**src/rtl/wb_arb_pkg.sv**
```systemverilog
// Shared definitions for the Wishbone round-robin arbiter.
//  - ARB_IDLE / ARB_GRANTED : arbiter FSM state encoding
//  - DEF_* localparams      : default bus geometry and watchdog length
//  - onehot_to_index        : converts a one-hot grant (up to 8 masters) to a master index
package wb_arb_pkg;

   localparam logic [0:0] ARB_IDLE    = 1'b0;
   localparam logic [0:0] ARB_GRANTED = 1'b1;

   localparam int DEF_NUM_MASTERS    = 2;
   localparam int DEF_ADDR_W         = 32;
   localparam int DEF_DATA_W         = 32;
   localparam int DEF_TIMEOUT_CYCLES = 255;

   // Callers zero-extend their grant vector to 8 bits; an all-zero input maps to index 0,
   // which is harmless because every use of the index is qualified by the GRANTED state.
   function automatic logic [2:0] onehot_to_index(input logic [7:0] onehot);
      logic [2:0] idx;
      idx = '0;
      for (int i = 0; i < 8; i++) begin
         if (onehot[i]) idx = idx | 3'(i);
      end
      return idx;
   endfunction

endpackage

```
**src/rtl/rr_priority_picker.sv**
```systemverilog
// Combinational round-robin picker.
//  req  : per-master request vector
//  last : one-hot marker of the most recent winner (search starts just above it)
//  gnt  : one-hot winner, all zero when nothing is requested
module rr_priority_picker #(
   parameter int N = 2
) (
   input  logic [N-1:0] req,
   input  logic [N-1:0] last,
   output logic [N-1:0] gnt
);

   logic [2*N-1:0] dbl_req;
   logic [2*N-1:0] base;
   logic [2*N-1:0] dbl_gnt;

   // Requests are duplicated so the search can run off the top of the lower copy and wrap
   // into the upper copy. Subtracting the base (one above the last winner) clears the lowest
   // request at or above it; ANDing with the inverted difference isolates exactly that bit.
   // Folding both halves together turns the position back into a master number.
   assign dbl_req = {req, req};
   assign base    = {{N{1'b0}}, last} << 1;
   assign dbl_gnt = dbl_req & ~(dbl_req - base);
   assign gnt     = dbl_gnt[N-1:0] | dbl_gnt[2*N-1:N];

endmodule

```
**src/rtl/wb_rr_arbiter.sv**
```systemverilog
// Round-robin arbiter sharing one Wishbone slave between NUM_MASTERS masters.
// A winner keeps the bus for its whole cyc; a watchdog aborts a strobe the slave never acks.
//  clk, reset_n        : clock, asynchronous active-low reset
//  i_m_cyc/stb/we      : per-master control, one bit per master
//  i_m_addr/i_m_data   : packed per-master address and write data
//  o_m_ack/o_m_err     : ack and timeout error, routed to the granted master only
//  o_m_data            : slave read data, broadcast to all masters
//  o_s_*               : slave-side bus, driven by the granted master
//  i_s_ack/i_s_data    : slave ack and read data
//  o_grant             : registered one-hot grant, zero when idle
//  o_busy              : high while a master owns the bus
module wb_rr_arbiter
   import wb_arb_pkg::*;
#(
   parameter int NUM_MASTERS    = DEF_NUM_MASTERS,
   parameter int ADDR_W         = DEF_ADDR_W,
   parameter int DATA_W         = DEF_DATA_W,
   parameter int TIMEOUT_CYCLES = DEF_TIMEOUT_CYCLES
) (
   input  logic                          clk,
   input  logic                          reset_n,
   input  logic [NUM_MASTERS-1:0]        i_m_cyc,
   input  logic [NUM_MASTERS-1:0]        i_m_stb,
   input  logic [NUM_MASTERS-1:0]        i_m_we,
   input  logic [NUM_MASTERS*ADDR_W-1:0] i_m_addr,
   input  logic [NUM_MASTERS*DATA_W-1:0] i_m_data,
   output logic [NUM_MASTERS-1:0]        o_m_ack,
   output logic [NUM_MASTERS-1:0]        o_m_err,
   output logic [DATA_W-1:0]             o_m_data,
   output logic                          o_s_cyc,
   output logic                          o_s_stb,
   output logic                          o_s_we,
   output logic [ADDR_W-1:0]             o_s_addr,
   output logic [DATA_W-1:0]             o_s_data,
   input  logic                          i_s_ack,
   input  logic [DATA_W-1:0]             i_s_data,
   output logic [NUM_MASTERS-1:0]        o_grant,
   output logic                          o_busy
);

   // A zero TIMEOUT_CYCLES disables the watchdog; the counter then shrinks to one idle bit.
   localparam bit            WDOG_EN = (TIMEOUT_CYCLES > 0);
   localparam int            CW      = WDOG_EN ? $clog2(TIMEOUT_CYCLES + 1) : 1;
   localparam logic [CW-1:0] LIMIT   = CW'(WDOG_EN ? TIMEOUT_CYCLES - 1 : 0);
   localparam logic [CW-1:0] CMAX    = '1;

   logic [0:0]             state;
   logic [NUM_MASTERS-1:0] grant_q;
   logic [NUM_MASTERS-1:0] pointer_q;
   logic [CW-1:0]          count_q;

   logic [NUM_MASTERS-1:0] req;
   logic [NUM_MASTERS-1:0] pick;
   logic [2:0]             g_idx;
   logic                   granted;
   logic                   sel_cyc;
   logic                   sel_stb;
   logic                   sel_we;
   logic [ADDR_W-1:0]      sel_addr;
   logic [DATA_W-1:0]      sel_data;
   logic                   timeout_hit;
   logic                   leaving;

   assign req     = i_m_cyc & i_m_stb;
   assign granted = (state == ARB_GRANTED);

   rr_priority_picker #(
      .N(NUM_MASTERS)
   ) u_picker (
      .req (req),
      .last(pointer_q),
      .gnt (pick)
   );

   // Select the owning master's bus signals; the result is only used while GRANTED.
   always_comb begin
      g_idx    = onehot_to_index(8'(grant_q));
      sel_cyc  = 1'b0;
      sel_stb  = 1'b0;
      sel_we   = 1'b0;
      sel_addr = '0;
      sel_data = '0;
      for (int k = 0; k < NUM_MASTERS; k++) begin
         if (k == int'(g_idx)) begin
            sel_cyc  = i_m_cyc[k];
            sel_stb  = i_m_stb[k];
            sel_we   = i_m_we[k];
            sel_addr = i_m_addr[k*ADDR_W +: ADDR_W];
            sel_data = i_m_data[k*DATA_W +: DATA_W];
         end
      end
   end

   // A timeout fires on the last allowed unacknowledged strobe; an ack in the same cycle wins.
   assign timeout_hit = WDOG_EN && granted && sel_stb && !i_s_ack && (count_q == LIMIT);
   assign leaving     = granted && (!sel_cyc || timeout_hit);

   // Bus outputs are gated by the state so an async reset silences the slave immediately.
   assign o_s_cyc  = granted && sel_cyc && !timeout_hit;
   assign o_s_stb  = granted && sel_stb && !timeout_hit;
   assign o_s_we   = granted && sel_we;
   assign o_s_addr = granted ? sel_addr : '0;
   assign o_s_data = granted ? sel_data : '0;
   assign o_m_ack  = granted ? (grant_q & {NUM_MASTERS{i_s_ack}}) : '0;
   assign o_m_err  = timeout_hit ? grant_q : '0;
   assign o_m_data = i_s_data;
   assign o_grant  = grant_q;
   assign o_busy   = granted;

   // Arbitration FSM: IDLE picks the next requester after the pointer; GRANTED holds the
   // owner until it drops cyc or the watchdog aborts. The pointer reset value places
   // master 0 first in line.
   always_ff @(posedge clk or negedge reset_n) begin
      if (!reset_n) begin
         state     <= ARB_IDLE;
         grant_q   <= '0;
         pointer_q <= {1'b1, {(NUM_MASTERS-1){1'b0}}};
      end else if (state == ARB_IDLE) begin
         if (|req) begin
            state     <= ARB_GRANTED;
            grant_q   <= pick;
            pointer_q <= pick;
         end
      end else begin
         if (leaving) begin
            state   <= ARB_IDLE;
            grant_q <= '0;
         end
      end
   end

   // Watchdog counts unacknowledged strobe cycles of the current owner and saturates.
   always_ff @(posedge clk or negedge reset_n) begin
      if (!reset_n) begin
         count_q <= '0;
      end else if (!granted || leaving || i_s_ack) begin
         count_q <= '0;
      end else if (sel_stb && (count_q != CMAX)) begin
         count_q <= count_q + 1'b1;
      end
   end

endmodule

```
**config.mk**
```make
export PLATFORM = asap7
export DESIGN_NAME = wb_rr_arbiter
export DESIGN_NICKNAME = d
export VERILOG_FILES = /design/src/rtl/wb_arb_pkg.sv /design/src/rtl/rr_priority_picker.sv /design/src/rtl/wb_rr_arbiter.sv
export SDC_FILE = /design/constraint.sdc
export NUM_CORES = 1
export LEC_CHECK = 0
export BUFFER_PORTS_ARGS = -buffer_cell BUFx4_ASAP7_75t_R
export CELL_PAD_IN_SITES_DETAIL_PLACEMENT = 1
export CELL_PAD_IN_SITES_GLOBAL_PLACEMENT = 1
export CORE_MARGIN = 1.2
export CORE_UTILIZATION = 22
export CORNER = BC
export DETAILED_ROUTE_END_ITERATION = 12
export GPL_TIMING_DRIVEN = 0
export PLACE_DENSITY_LB_ADDON = 0.1
export SKIP_LAST_GASP = 1
export SYNTH_ARGS = -nofsm -noshare
export SYNTH_HDL_FRONTEND = slang
export SYNTH_SLANG_ARGS = --single-unit
```
**constraint.sdc**
```tcl
# times in ps, capacitances in fF
create_clock -name clk -period 200 [get_ports clk]
set_input_delay 20 -clock clk [delete_from_list [all_inputs] [get_ports clk]]
set_output_delay 20 -clock clk [all_outputs]
set_load 2 [all_outputs]
```
-- Word-level counts from Yosys, hierarchy flattened
Cells that the tools add are included.
Widths: inputs -> output; s select.
- memory bits (writable): 0
- output and inout bits: 106
- register bits: 13
- memories kept: 0
- bits of input ports: 169
- bits in latches: 0
- memory bits (read-only): 0
- word-level logic and storage cells: 61
- shifts and indexed selects: 0
- muxes and demuxes: 23
- magnitude comparators: 0
- add/sub/neg operators: 2
- div/mod/pow operators: 0
- equality and inequality tests: 4
- reduce and logical (&&, ||, !) cells: 22
- bitwise operators: 6
- $mul: 0
- operators by type and width (operator ; number):
    $mux 32 ; 6
    $mux 8 ; 2
    $mux 1 ; 10
    $mux 2 ; 5
    $logic_and 1x1->1 ; 9
    $add 8x1->8 const B ; 1
    $eq 8x8->1 const B ; 1
    $ne 8x8->1 const B ; 1
    $and 2x2->2 ; 2
    $and 4x4->4 ; 1
    $logic_not 1->1 ; 4
    $not 4->4 ; 1
    $reduce_and 2->1 ; 2
    $reduce_bool 2->1 ; 2
    $sub 4x3->4 ; 1
    $logic_not 3->1 ; 1
    $logic_or 1x1->1 ; 3
    $ne 2x1->1 const B ; 1
    $or 2x2->2 ; 1
    $reduce_or 2->1 ; 1
    $eq 1x1->1 const A ; 1
    $not 1->1 ; 1

-- Depth between registers and ports, before layout
Gate-level depths: netlist of run 1.
- depth after elaboration: 12
- mapped depth: 6
- gate-level depth less buffers: 5

-- By module
A second synthesis of run 1 with hierarchy kept.
- cell total of the unflattened synthesis: 336
- area, all modules: 32.382 µm²
- modules (own cells, without submodules) (module ; instances ; area each (µm²) ; seq. area each (µm²) ; cells each):
    wb_rr_arbiter ; 1 ; 31.741 ; 4.928 ; 328
    rr_priority_picker ; 1 ; 0.642 ; 0.000 ; 8

-- Worst setup path after synthesis of run 1
Ideal clock, no wire load.
- path kind: register to register
- start: register count_q[5]
- end: register count_q[6]
- path slack: -3.4 ps
- arrival: 197.4 ps
- clock period less this slack: 203.4 ps
- path buffers: 0
- cell stages (with the launch flop): 6
- data required time: 194.1 ps
- setup time: 5.9 ps
- cells stage by stage: DFFASRHQNx1 > OR4x1 > OR5x1 > OR4x1 > AND3x2 > OA211x2
- word-level cells in the longest chain between the ends: 7
- elaborated cells on any way between the ends: 12
- classes of those cells: add/sub: 1; eq/ne: 2; mux: 2; reduce/logical: 7
- ends and longest elaborated chain (element ; line ; text):
    start: declaration ; wb_rr_arbiter.sv:50 ; logic [CW-1:0] count_q;
    start signal: assignment ; wb_rr_arbiter.sv:139 ; count_q <= count_q + 1'b1;
    parallel branches: the longest is 7 deep, another holds $add 8x1->8 ; -- ;
Parallel ways; which one is timed is not known. The select of a mux whose other input is x is not followed.
A chain may end at the register's enable or synchronous reset.

-- Final worst setup path of run 1
- start: register grant_q[1] (netlist: o_grant[1])
- end: output port o_s_addr[24]
- word-level cells in the longest chain between the ends: 5
- elaborated cells on any way between the ends: 6
- classes of those cells: eq/ne: 1; mux: 4; reduce/logical: 1
- ends and longest elaborated chain (element ; line ; text):
    start: declaration ; wb_rr_arbiter.sv:48 ; logic [NUM_MASTERS-1:0] grant_q;
    start signal: assignment ; wb_rr_arbiter.sv:121 ; grant_q <= pick;
    $mux 1 (*) ; wb_arb_pkg.sv:21 ; if (onehot[i]) idx = idx | 3'(i);
    $logic_not 3->1 ; wb_rr_arbiter.sv:84 ; if (k == int'(g_idx)) begin
    $mux 32 ; wb_rr_arbiter.sv:84 ;
    $mux 32 (*) ; wb_rr_arbiter.sv:84 ;
    $mux 32 (*) ; wb_rr_arbiter.sv:102 ; assign o_s_addr = granted ? sel_addr : '0;
    end: declaration ; wb_rr_arbiter.sv:33 ; output logic [ADDR_W-1:0] o_s_addr,
Every way passes the cells marked *; elsewhere a longest branch is shown, timed or not.

==> results of run 1 <==
what timing repair did:
| action | CTS | global route |
|---|---|---|
| pin swaps | 24 | 20 |
| gates cloned | 4 | 0 |
| gates resized for setup | 96 | 25 |
| setup buffers | 23 | 3 |
| hold endpoints to repair | 13 | 0 |
| hold buffers | 2 | 0 |
| setup endpoints to repair | 82 | 75 |
sequential cells by signal, summed over array words and instances, names as in the netlist:
signal     cells
o_busy         1
pointer_q      2
count_q        8
o_grant        2
worst max-delay path, stage by stage, from the launching register on:
cell and delay (ps):
DFFASRHQNx1 54, BUFx6f 22, BUFx2 23, AND2x2 19, AO21x1 16, AND2x2 14
BUFx4 19
synth_stat cells (2+ instances only):
cell type and number:
AND2x2 138, AND3x1 7, AO21x1 71, AO32x1 4, BUFx2 55, DFFASRHQNx1 13
INVx1 11, NAND2x1 5, NOR2x1 5, OA211x2 2, OAI21x1 2, OR3x1 6
OR4x1 7, XOR2x2 2
placed cells by master (no fill, tap or decap), drive strengths merged:
cell type  netlist  routed
OR4              7       7
TIEHI            1      13
NAND2            5       5
OA211            2       2
OR5              1       1
AND2           138     138
OR3              6       6
XOR2             2       2
DFFASRHQN       13      13
NOR2             5       5
OAI21            2       2
AOI21            1       1
BUF             55     331
INV             11      11
OA21             1       1
AO32             4       4
AND3             8       8
AO22             1       1
XNOR2            1       1
AO21            71      71
power by group through the flow:
stage                     sequential, mW  combinational (mW)  clock (mW)
final                             0.0588               0.498       0.104
after global routing              0.0589               0.517       0.108
after CTS                         0.0585               0.494       0.105
after detailed placement          0.0599               0.462           0
after global placement            0.0598               0.460           0
after floorplan                   0.0597               0.216           0
kinds of logic after synthesis:
group,count (synthesis)
AND/OR/NAND/NOR,170
AO/OA/AOI/OAI,82
buffers and inverters,66
flip-flops,13
XOR/XNOR,3
other,1
routing by layer:
layer	global-route usage [%]	vias up
M7	0	-
M6	0	0
M5	4.67	0
M4	3.93	171
M3	15.9	356
M2	18.1	2018
M1	-	1624
final cells by class:
type	count	area share, %
Tap cell	88	3.82
Inverter	11	0.760
Tie cell	13	0.847
Multi-Input combinational cell	255	36.0
Buffer	55	7.03
Sequential cell	13	7.34
Timing Repair Buffer	272	43.4
Clock buffer	4	0.803
per-stage QoR:
step,instances,power (mW),util (%)
after detailed placement,677,0.522,42.0
after CTS,710,0.657,46.1
after global placement,677,0.520,42.0
after global routing,711,0.684,46.7
after floorplan,347,0.276,-
final,711,0.662,46.7
worst max-delay path by stage:
stage | endpoint | depth (start not counted) | startpoint
2_1_floorplan | count_q[6] | 5 | count_q[5]
4_1_cts | o_s_cyc | 5 | count_q[5]
3_5_place_dp | o_s_cyc | 5 | o_grant[1]
6_report | o_s_addr[24] | 6 | o_grant[1]
3_3_place_gp | o_s_cyc | 5 | o_grant[1]
5_1_grt | o_s_addr[16] | 6 | o_grant[1]
==> run_results.csv, run 1 <==
group,metric,value,unit
run_status,status,"finished, violations left",
run_status,violations,"negative setup slack",
grt,grt_first_pass_wirelength,2320,um
placement,dp_hpwl,1340,um
finish,nets,793,
clock_network,h-tree-depth,1,
synth,syn_area_per_cell,0.0969,sq um
die,die_x,14.5,um
clock_network,clock_latency,37,ps
drt,drtAntennaViolNets,0,
power,p_leak,53.4,nW
synth,synth_comb_area_leader,"simple AND/OR/NAND/NOR gates",
timing,finalCritPeriodShare,112,%
job,max-cap-violations,0,
grt,grt_pass1_vias,4204,
die,coreArea,144,sq um
worst_setup_path,rr_startpoint,"o_grant[1]",
worst_setup_path,ff2ff_setup_slack,-21,ps
worst_setup_path,r2r-end,"count_q[2]",
drt,drt_iter0_drc,86,
synth,synth_warnings,1,
drt,dr.pass1.iters,3,
die,die_y,14.5,um
clock_network,root_buffer,"BUFx4",
die,die_area,212,sq um
clock_network,cts_buffers,3,
finish,drive_above_1_share,76.9,%
synth,ys_async_sr_fraction,100,%
worst_setup_path,worstSetupPathType,"flip-flop to primary output",
timing,finClkSkew,1.83,ps
finish,n_fill_cell,1070,
worst_setup_path,end_kind,"primary output",
placement,place_area,60.3,sq um
min_path,hp-class,"primary input to async pin",
power,swShare,30.7,%
timing,slew_viol_final,0,
die,num_rows,44,
power,p_int,0.459,mW
synth,synth_compound_area_share,23.1,%
worst_setup_path,critical_path_required,180,ps
synth,ys_seq_area_share,15.2,%
clock_network,cts_tree,"done",
finish,n_antenna_cell,0,
power,max-vdd-ir-drop,2.30,mV
placement,gp_congestion,0.561,
drt,highest_layer,"M5",
timing,fin_setup_tns,-1208,ps
timing,setup_violations,73,
power,pwr-share-seq,8.9,%
timing,worstMarginPinSlew,44.7,ps
finish,post-route-cell-area,67.2,sq um
synth,synth_xor_xnor_area_share,1.48,%
synth,synthAdderAreaFrac,0,%
worst_setup_path,cp.arrival,205,ps
die,initial_core_util,22.6,%
drt,wl_m4,200,um
drt,dr_wl_m3,646,um
timing,layout_min_cycle_time,225,ps
timing,hold_violations,0,
drt,via_per_inst,5.86,
synth,ys_seq_elements,13,
placement,port_buffers,242,
drt,routedWlPerCell,2.23,um
synth,synthesis.area,32.5,sq um
worst_setup_path,path_max_fanout,10,
drt,via_count,4169,
drt,drc,0,
die,ioPinCount,275,
clock_network,cts.sinks,13,
drt,wl,1590,um
grt,grtUsageTotal,8.68,%
synth,synth_top_area_share,37.2,%
timing,rsz0062_at_grt,"yes",
timing,setup_slack,-24.5,ps
worst_setup_path,r2r_cells,9,
drt,drt-m2-wl,565,um
power,clkPwrFrac,15.8,%
placement,pre_cts_ws,-21.3,ps
synth,yosys.area.top_type,"AND2x2",
finish,areaGrowthSynthToFinish,107,%
finish,multi_input_area,24.2,sq um
clock_network,cts_max_path_buffers,2,
synth,synth_ff_type,"DFFASRHQNx1",
power,p_switching,0.203,mW
worst_setup_path,startpoint_type,"flip-flop",
power,power_frac_comb,75.3,%
synth,synthCells,335,
timing,max-slew-margin-rel,86.0,%
synth,synth_cell_types,21,
power,p_per_area,9850,nW/um^2
synth,synth-simple-area-share,46.3,%
clock_network,clkTransAtPathRegs,14,ps
finish,seq_area,4.93,sq um
grt,grt_max_degree,14,
synth,yosys-top-cells-area,"AND2x2 37%, AO21x1 19%, DFFASRHQNx1 15%",
grt,grt.overflow.total,0,
timing,holdWs,12.9,ps
timing,fmax,4450,MHz
No activity file was read; power rests on OpenSTA's default activity.
==> run 2, diff against run 1 <==
- BUFFER_PORTS_ARGS: -buffer_cell BUFx4_ASAP7_75t_R -> -buffer_cell BUFx2_ASAP7_75t_R
- GPL_ROUTABILITY_DRIVEN: not set -> 1
- SYNTH_HIERARCHICAL: not set -> 1
- SYNTH_MINIMUM_KEEP_SIZE: not set -> 0
==> run 2 against run 1 <==
  * The flow still finishes with violations (negative setup slack)
  * Global-route usage fell by 0.72 points
  * Via count fell by 5.8%
  * Clock-buffer cell count did not move
  * First-iteration DRC count fell by 17%
  * Critical path type unchanged
  * Critical endpoint is now o_s_data[7]
==> run_results.csv, run 2 <==
group,metric,value,unit
die,die_y,14.5,um
drt,routedWlPerCell,2.08,um
timing,worstMarginPinSlew,40.7,ps
worst_setup_path,critical_path.cell_chain,"BUFx3 -> BUFx6f -> BUFx6f -> AND2x2 -> AO21x1 -> AND2x2 -> BUFx2",
worst_setup_path,worstSetupPathType,"flip-flop to primary output",
run_status,violations,"negative setup slack",
clock_network,cts_max_path_buffers,2,
timing,setup_violations,68,
synth,yosys-top-cells-area,"AND2x2 38%, AO21x1 19%, DFFASRHQNx1 15%",
die,die_x,14.5,um
grt,grt_pass1_vias,4079,
power,p_switching,0.242,mW
drt,wl_m4,191,um
finish,regMostFlops,"count_q",
job,max-cap-violations,0,
synth,ys_seq_elements,13,
run_status,status,"finished, violations left",
worst_setup_path,startpoint,"o_grant[1]",
die,num_rows,44,
drt,drt-m2-wl,549,um
worst_setup_path,startpoint_type,"flip-flop",
die,ioPinCount,275,
finish,final_cell_mix,"281 x BUFx2, 137 x AND2x2, 71 x AO21x1",
timing,rsz0062_at_grt,"yes",
grt,grtUsageTotal,7.95,%
grt,grt_first_pass_wirelength,2140,um
timing,hold_violations,0,
timing,layout_min_cycle_time,220,ps
timing,fin_setup_tns,-1066,ps
power,max-vdd-ir-drop,2.96,mV
synth,synth_ff_type,"DFFASRHQNx1",
clock_network,clkTransAtPathRegs,13,ps
placement,place_inst,678,
finish,post-route-cell-area,56.5,sq um
drt,wl,1460,um
power,swShare,36.9,%
grt,grt.overflow.total,0,
power,power,0.655,mW
placement,port_buffers,242,
worst_setup_path,end_kind,"primary output",
drt,drtAntennaViolNets,0,
die,coreArea,143,sq um
timing,finClkSkew,2.47,ps
drt,dr.pass1.iters,2,
power,clkPwrFrac,16.1,%
timing,max-slew-margin-rel,87.3,%
power,p_per_area,11600,nW/um^2
synth,synth_cell_types,20,
drt,via_count,3928,
clock_network,cts_buffers,3,
worst_setup_path,cp.arrival,200,ps
power,pwr-share-seq,9.5,%
placement,dp_hpwl,1270,um
placement,place_area,53.1,sq um
synth,synth_warnings,33,
clock_network,cts.sinks,13,
timing,holdWs,10.6,ps
finish,areaGrowthSynthToFinish,74.5,%
clock_network,root_buffer,"BUFx4",
finish,drive_above_1_share,76.8,%
die,die_area,211,sq um
synth,synthCells,336,
synth,synth_top_area_share,37.6,%
finish,n_antenna_cell,0,
finish,layout_commonest_cell,"BUFx2",
placement,pre_cts_ws,-9.84,ps
power,p_leak,40.2,nW
synth,synth_common_cells,"139 x AND2x2, 71 x AO21x1, 53 x BUFx2, 13 x DFFASRHQNx1, 10 x AND3x1",
drt,dr_wl_m3,550,um
placement,gp_congestion,0.552,
min_path,hp-class,"primary input to async pin",
worst_setup_path,critical_path_required,180,ps
worst_setup_path,critPathSlowestCell,"DFFASRHQNx1",
worst_setup_path,path_max_fanout,10,
drt,via_per_inst,5.61,
clock_network,clock_latency,38,ps
synth,ys_async_sr_fraction,100,%
synth,yosys.area.top_type,"AND2x2",
synth,yosysMostFrequentCell,"AND2x2",
drt,drc,0,
power,p_int,0.413,mW
finish,nets,782,
worst_setup_path,slowest_delay,46,ps
grt,grt_max_degree,13,
synth,ys_seq_area_share,15.2,%
finish,layout.cells.non_filler,700,
timing,slew_viol_final,0,
worst_setup_path,rr_startpoint,"o_grant[1]",
synth,synthesis.area,32.4,sq um
power,power_frac_comb,74.3,%
clock_network,cts_tree,"done",
timing,fmax,4560,MHz
timing,setup_slack,-19.5,ps
clock_network,h-tree-depth,1,
finish,final_core_util,39.5,%
die,initial_core_util,22.6,%
finish,largest_register_ff_count,8,
drt,drt_iter0_drc,71,
timing,finalCritPeriodShare,110,%
synth,syn_area_per_cell,0.0964,sq um
[run 2: cell types whose count changed after synthesis, sizes merged, moves of 2 or more]
cell,change
BUF,-2
AND3,+3
OA21,+2
AO32,-4
NOR2,+3
OA211,-2
[run 2: layer usage]
layer	vias to the layer above	GRT usage [%]	share of wire, %
M2	1857	16.9	38
M5	2	4.61	11
M4	145	3.87	13
M7	-	0	0
M1	1591	-	-
M3	333	13.9	38
M6	0	0	0
[run 2: layout make-up]
| class | count | area (sq um) |
|---|---|---|
| fill | 1097 | 86.6 |
| buffer | 53 | 4.42 |
| tie | 13 | 0.569 |
| multi-input combinational | 257 | 23.2 |
| tap | 88 | 2.57 |
| inverter | 12 | 0.583 |
| timing repair buffer | 260 | 19.7 |
| sequential | 13 | 4.93 |
| clock buffer | 4 | 0.539 |
[run 2: power groups by stage]
| stage | registers [mW] | clock network, mW | logic [mW] |
|---|---|---|---|
| after floorplan | 0.0645 | 0 | 0.266 |
| final | 0.0623 | 0.106 | 0.487 |
| after global routing | 0.0627 | 0.110 | 0.510 |
| after CTS | 0.0624 | 0.106 | 0.488 |
| after global placement | 0.0655 | 0 | 0.468 |
| after detailed placement | 0.0655 | 0 | 0.470 |
[run 2: repair_timing]
action                                  4_1_cts  5_1_grt
cloned                                        1        1
setup buffers                                 9        4
resized for setup                            34       13
hold buffers                                  4        0
endpoints found under the setup margin       73       71
pin swaps                                     2        4
hold endpoints to repair                     13        0
[run 2: path summary, 6_finish.rpt]
| kind | endpoint | slack [ps] | cells after the start |
|---|---|---|---|
| worst min register to register | count_q[7] | 39 | 1 |
| min in group clk | count_q[7] | 16 | 5 |
| worst min-delay path | pointer_q[1] | 11 | 4 |
| max in group asynchronous | o_grant[1] | 154 | 5 |
| worst max register to register | count_q[5] | 3 | 7 |
| worst max-delay path | o_s_data[7] | -20 | 7 |
[run 2: cell families (layout without fill, tap and decap cells)]
logic type	after synthesis	count (layout)	synth area share, %
and+or+nand+nor	176	176	47.9
xor gates and xnor gates	2	2	0.991
AOI/OAI and AO/OA	79	79	22.1
buffers and inverters	65	329	13.7
DFF	13	13	15.2
other	1	13	0.135
[run 2: worst max-delay path, delay by kind of cell, from the launching register on]
| family | cells | cell delay [ps] |
|---|---|---|
| buf+inv | 4 | 68 |
| flops | 1 | 46 |
| simple gates | 2 | 30 |
| compound gates | 1 | 16 |
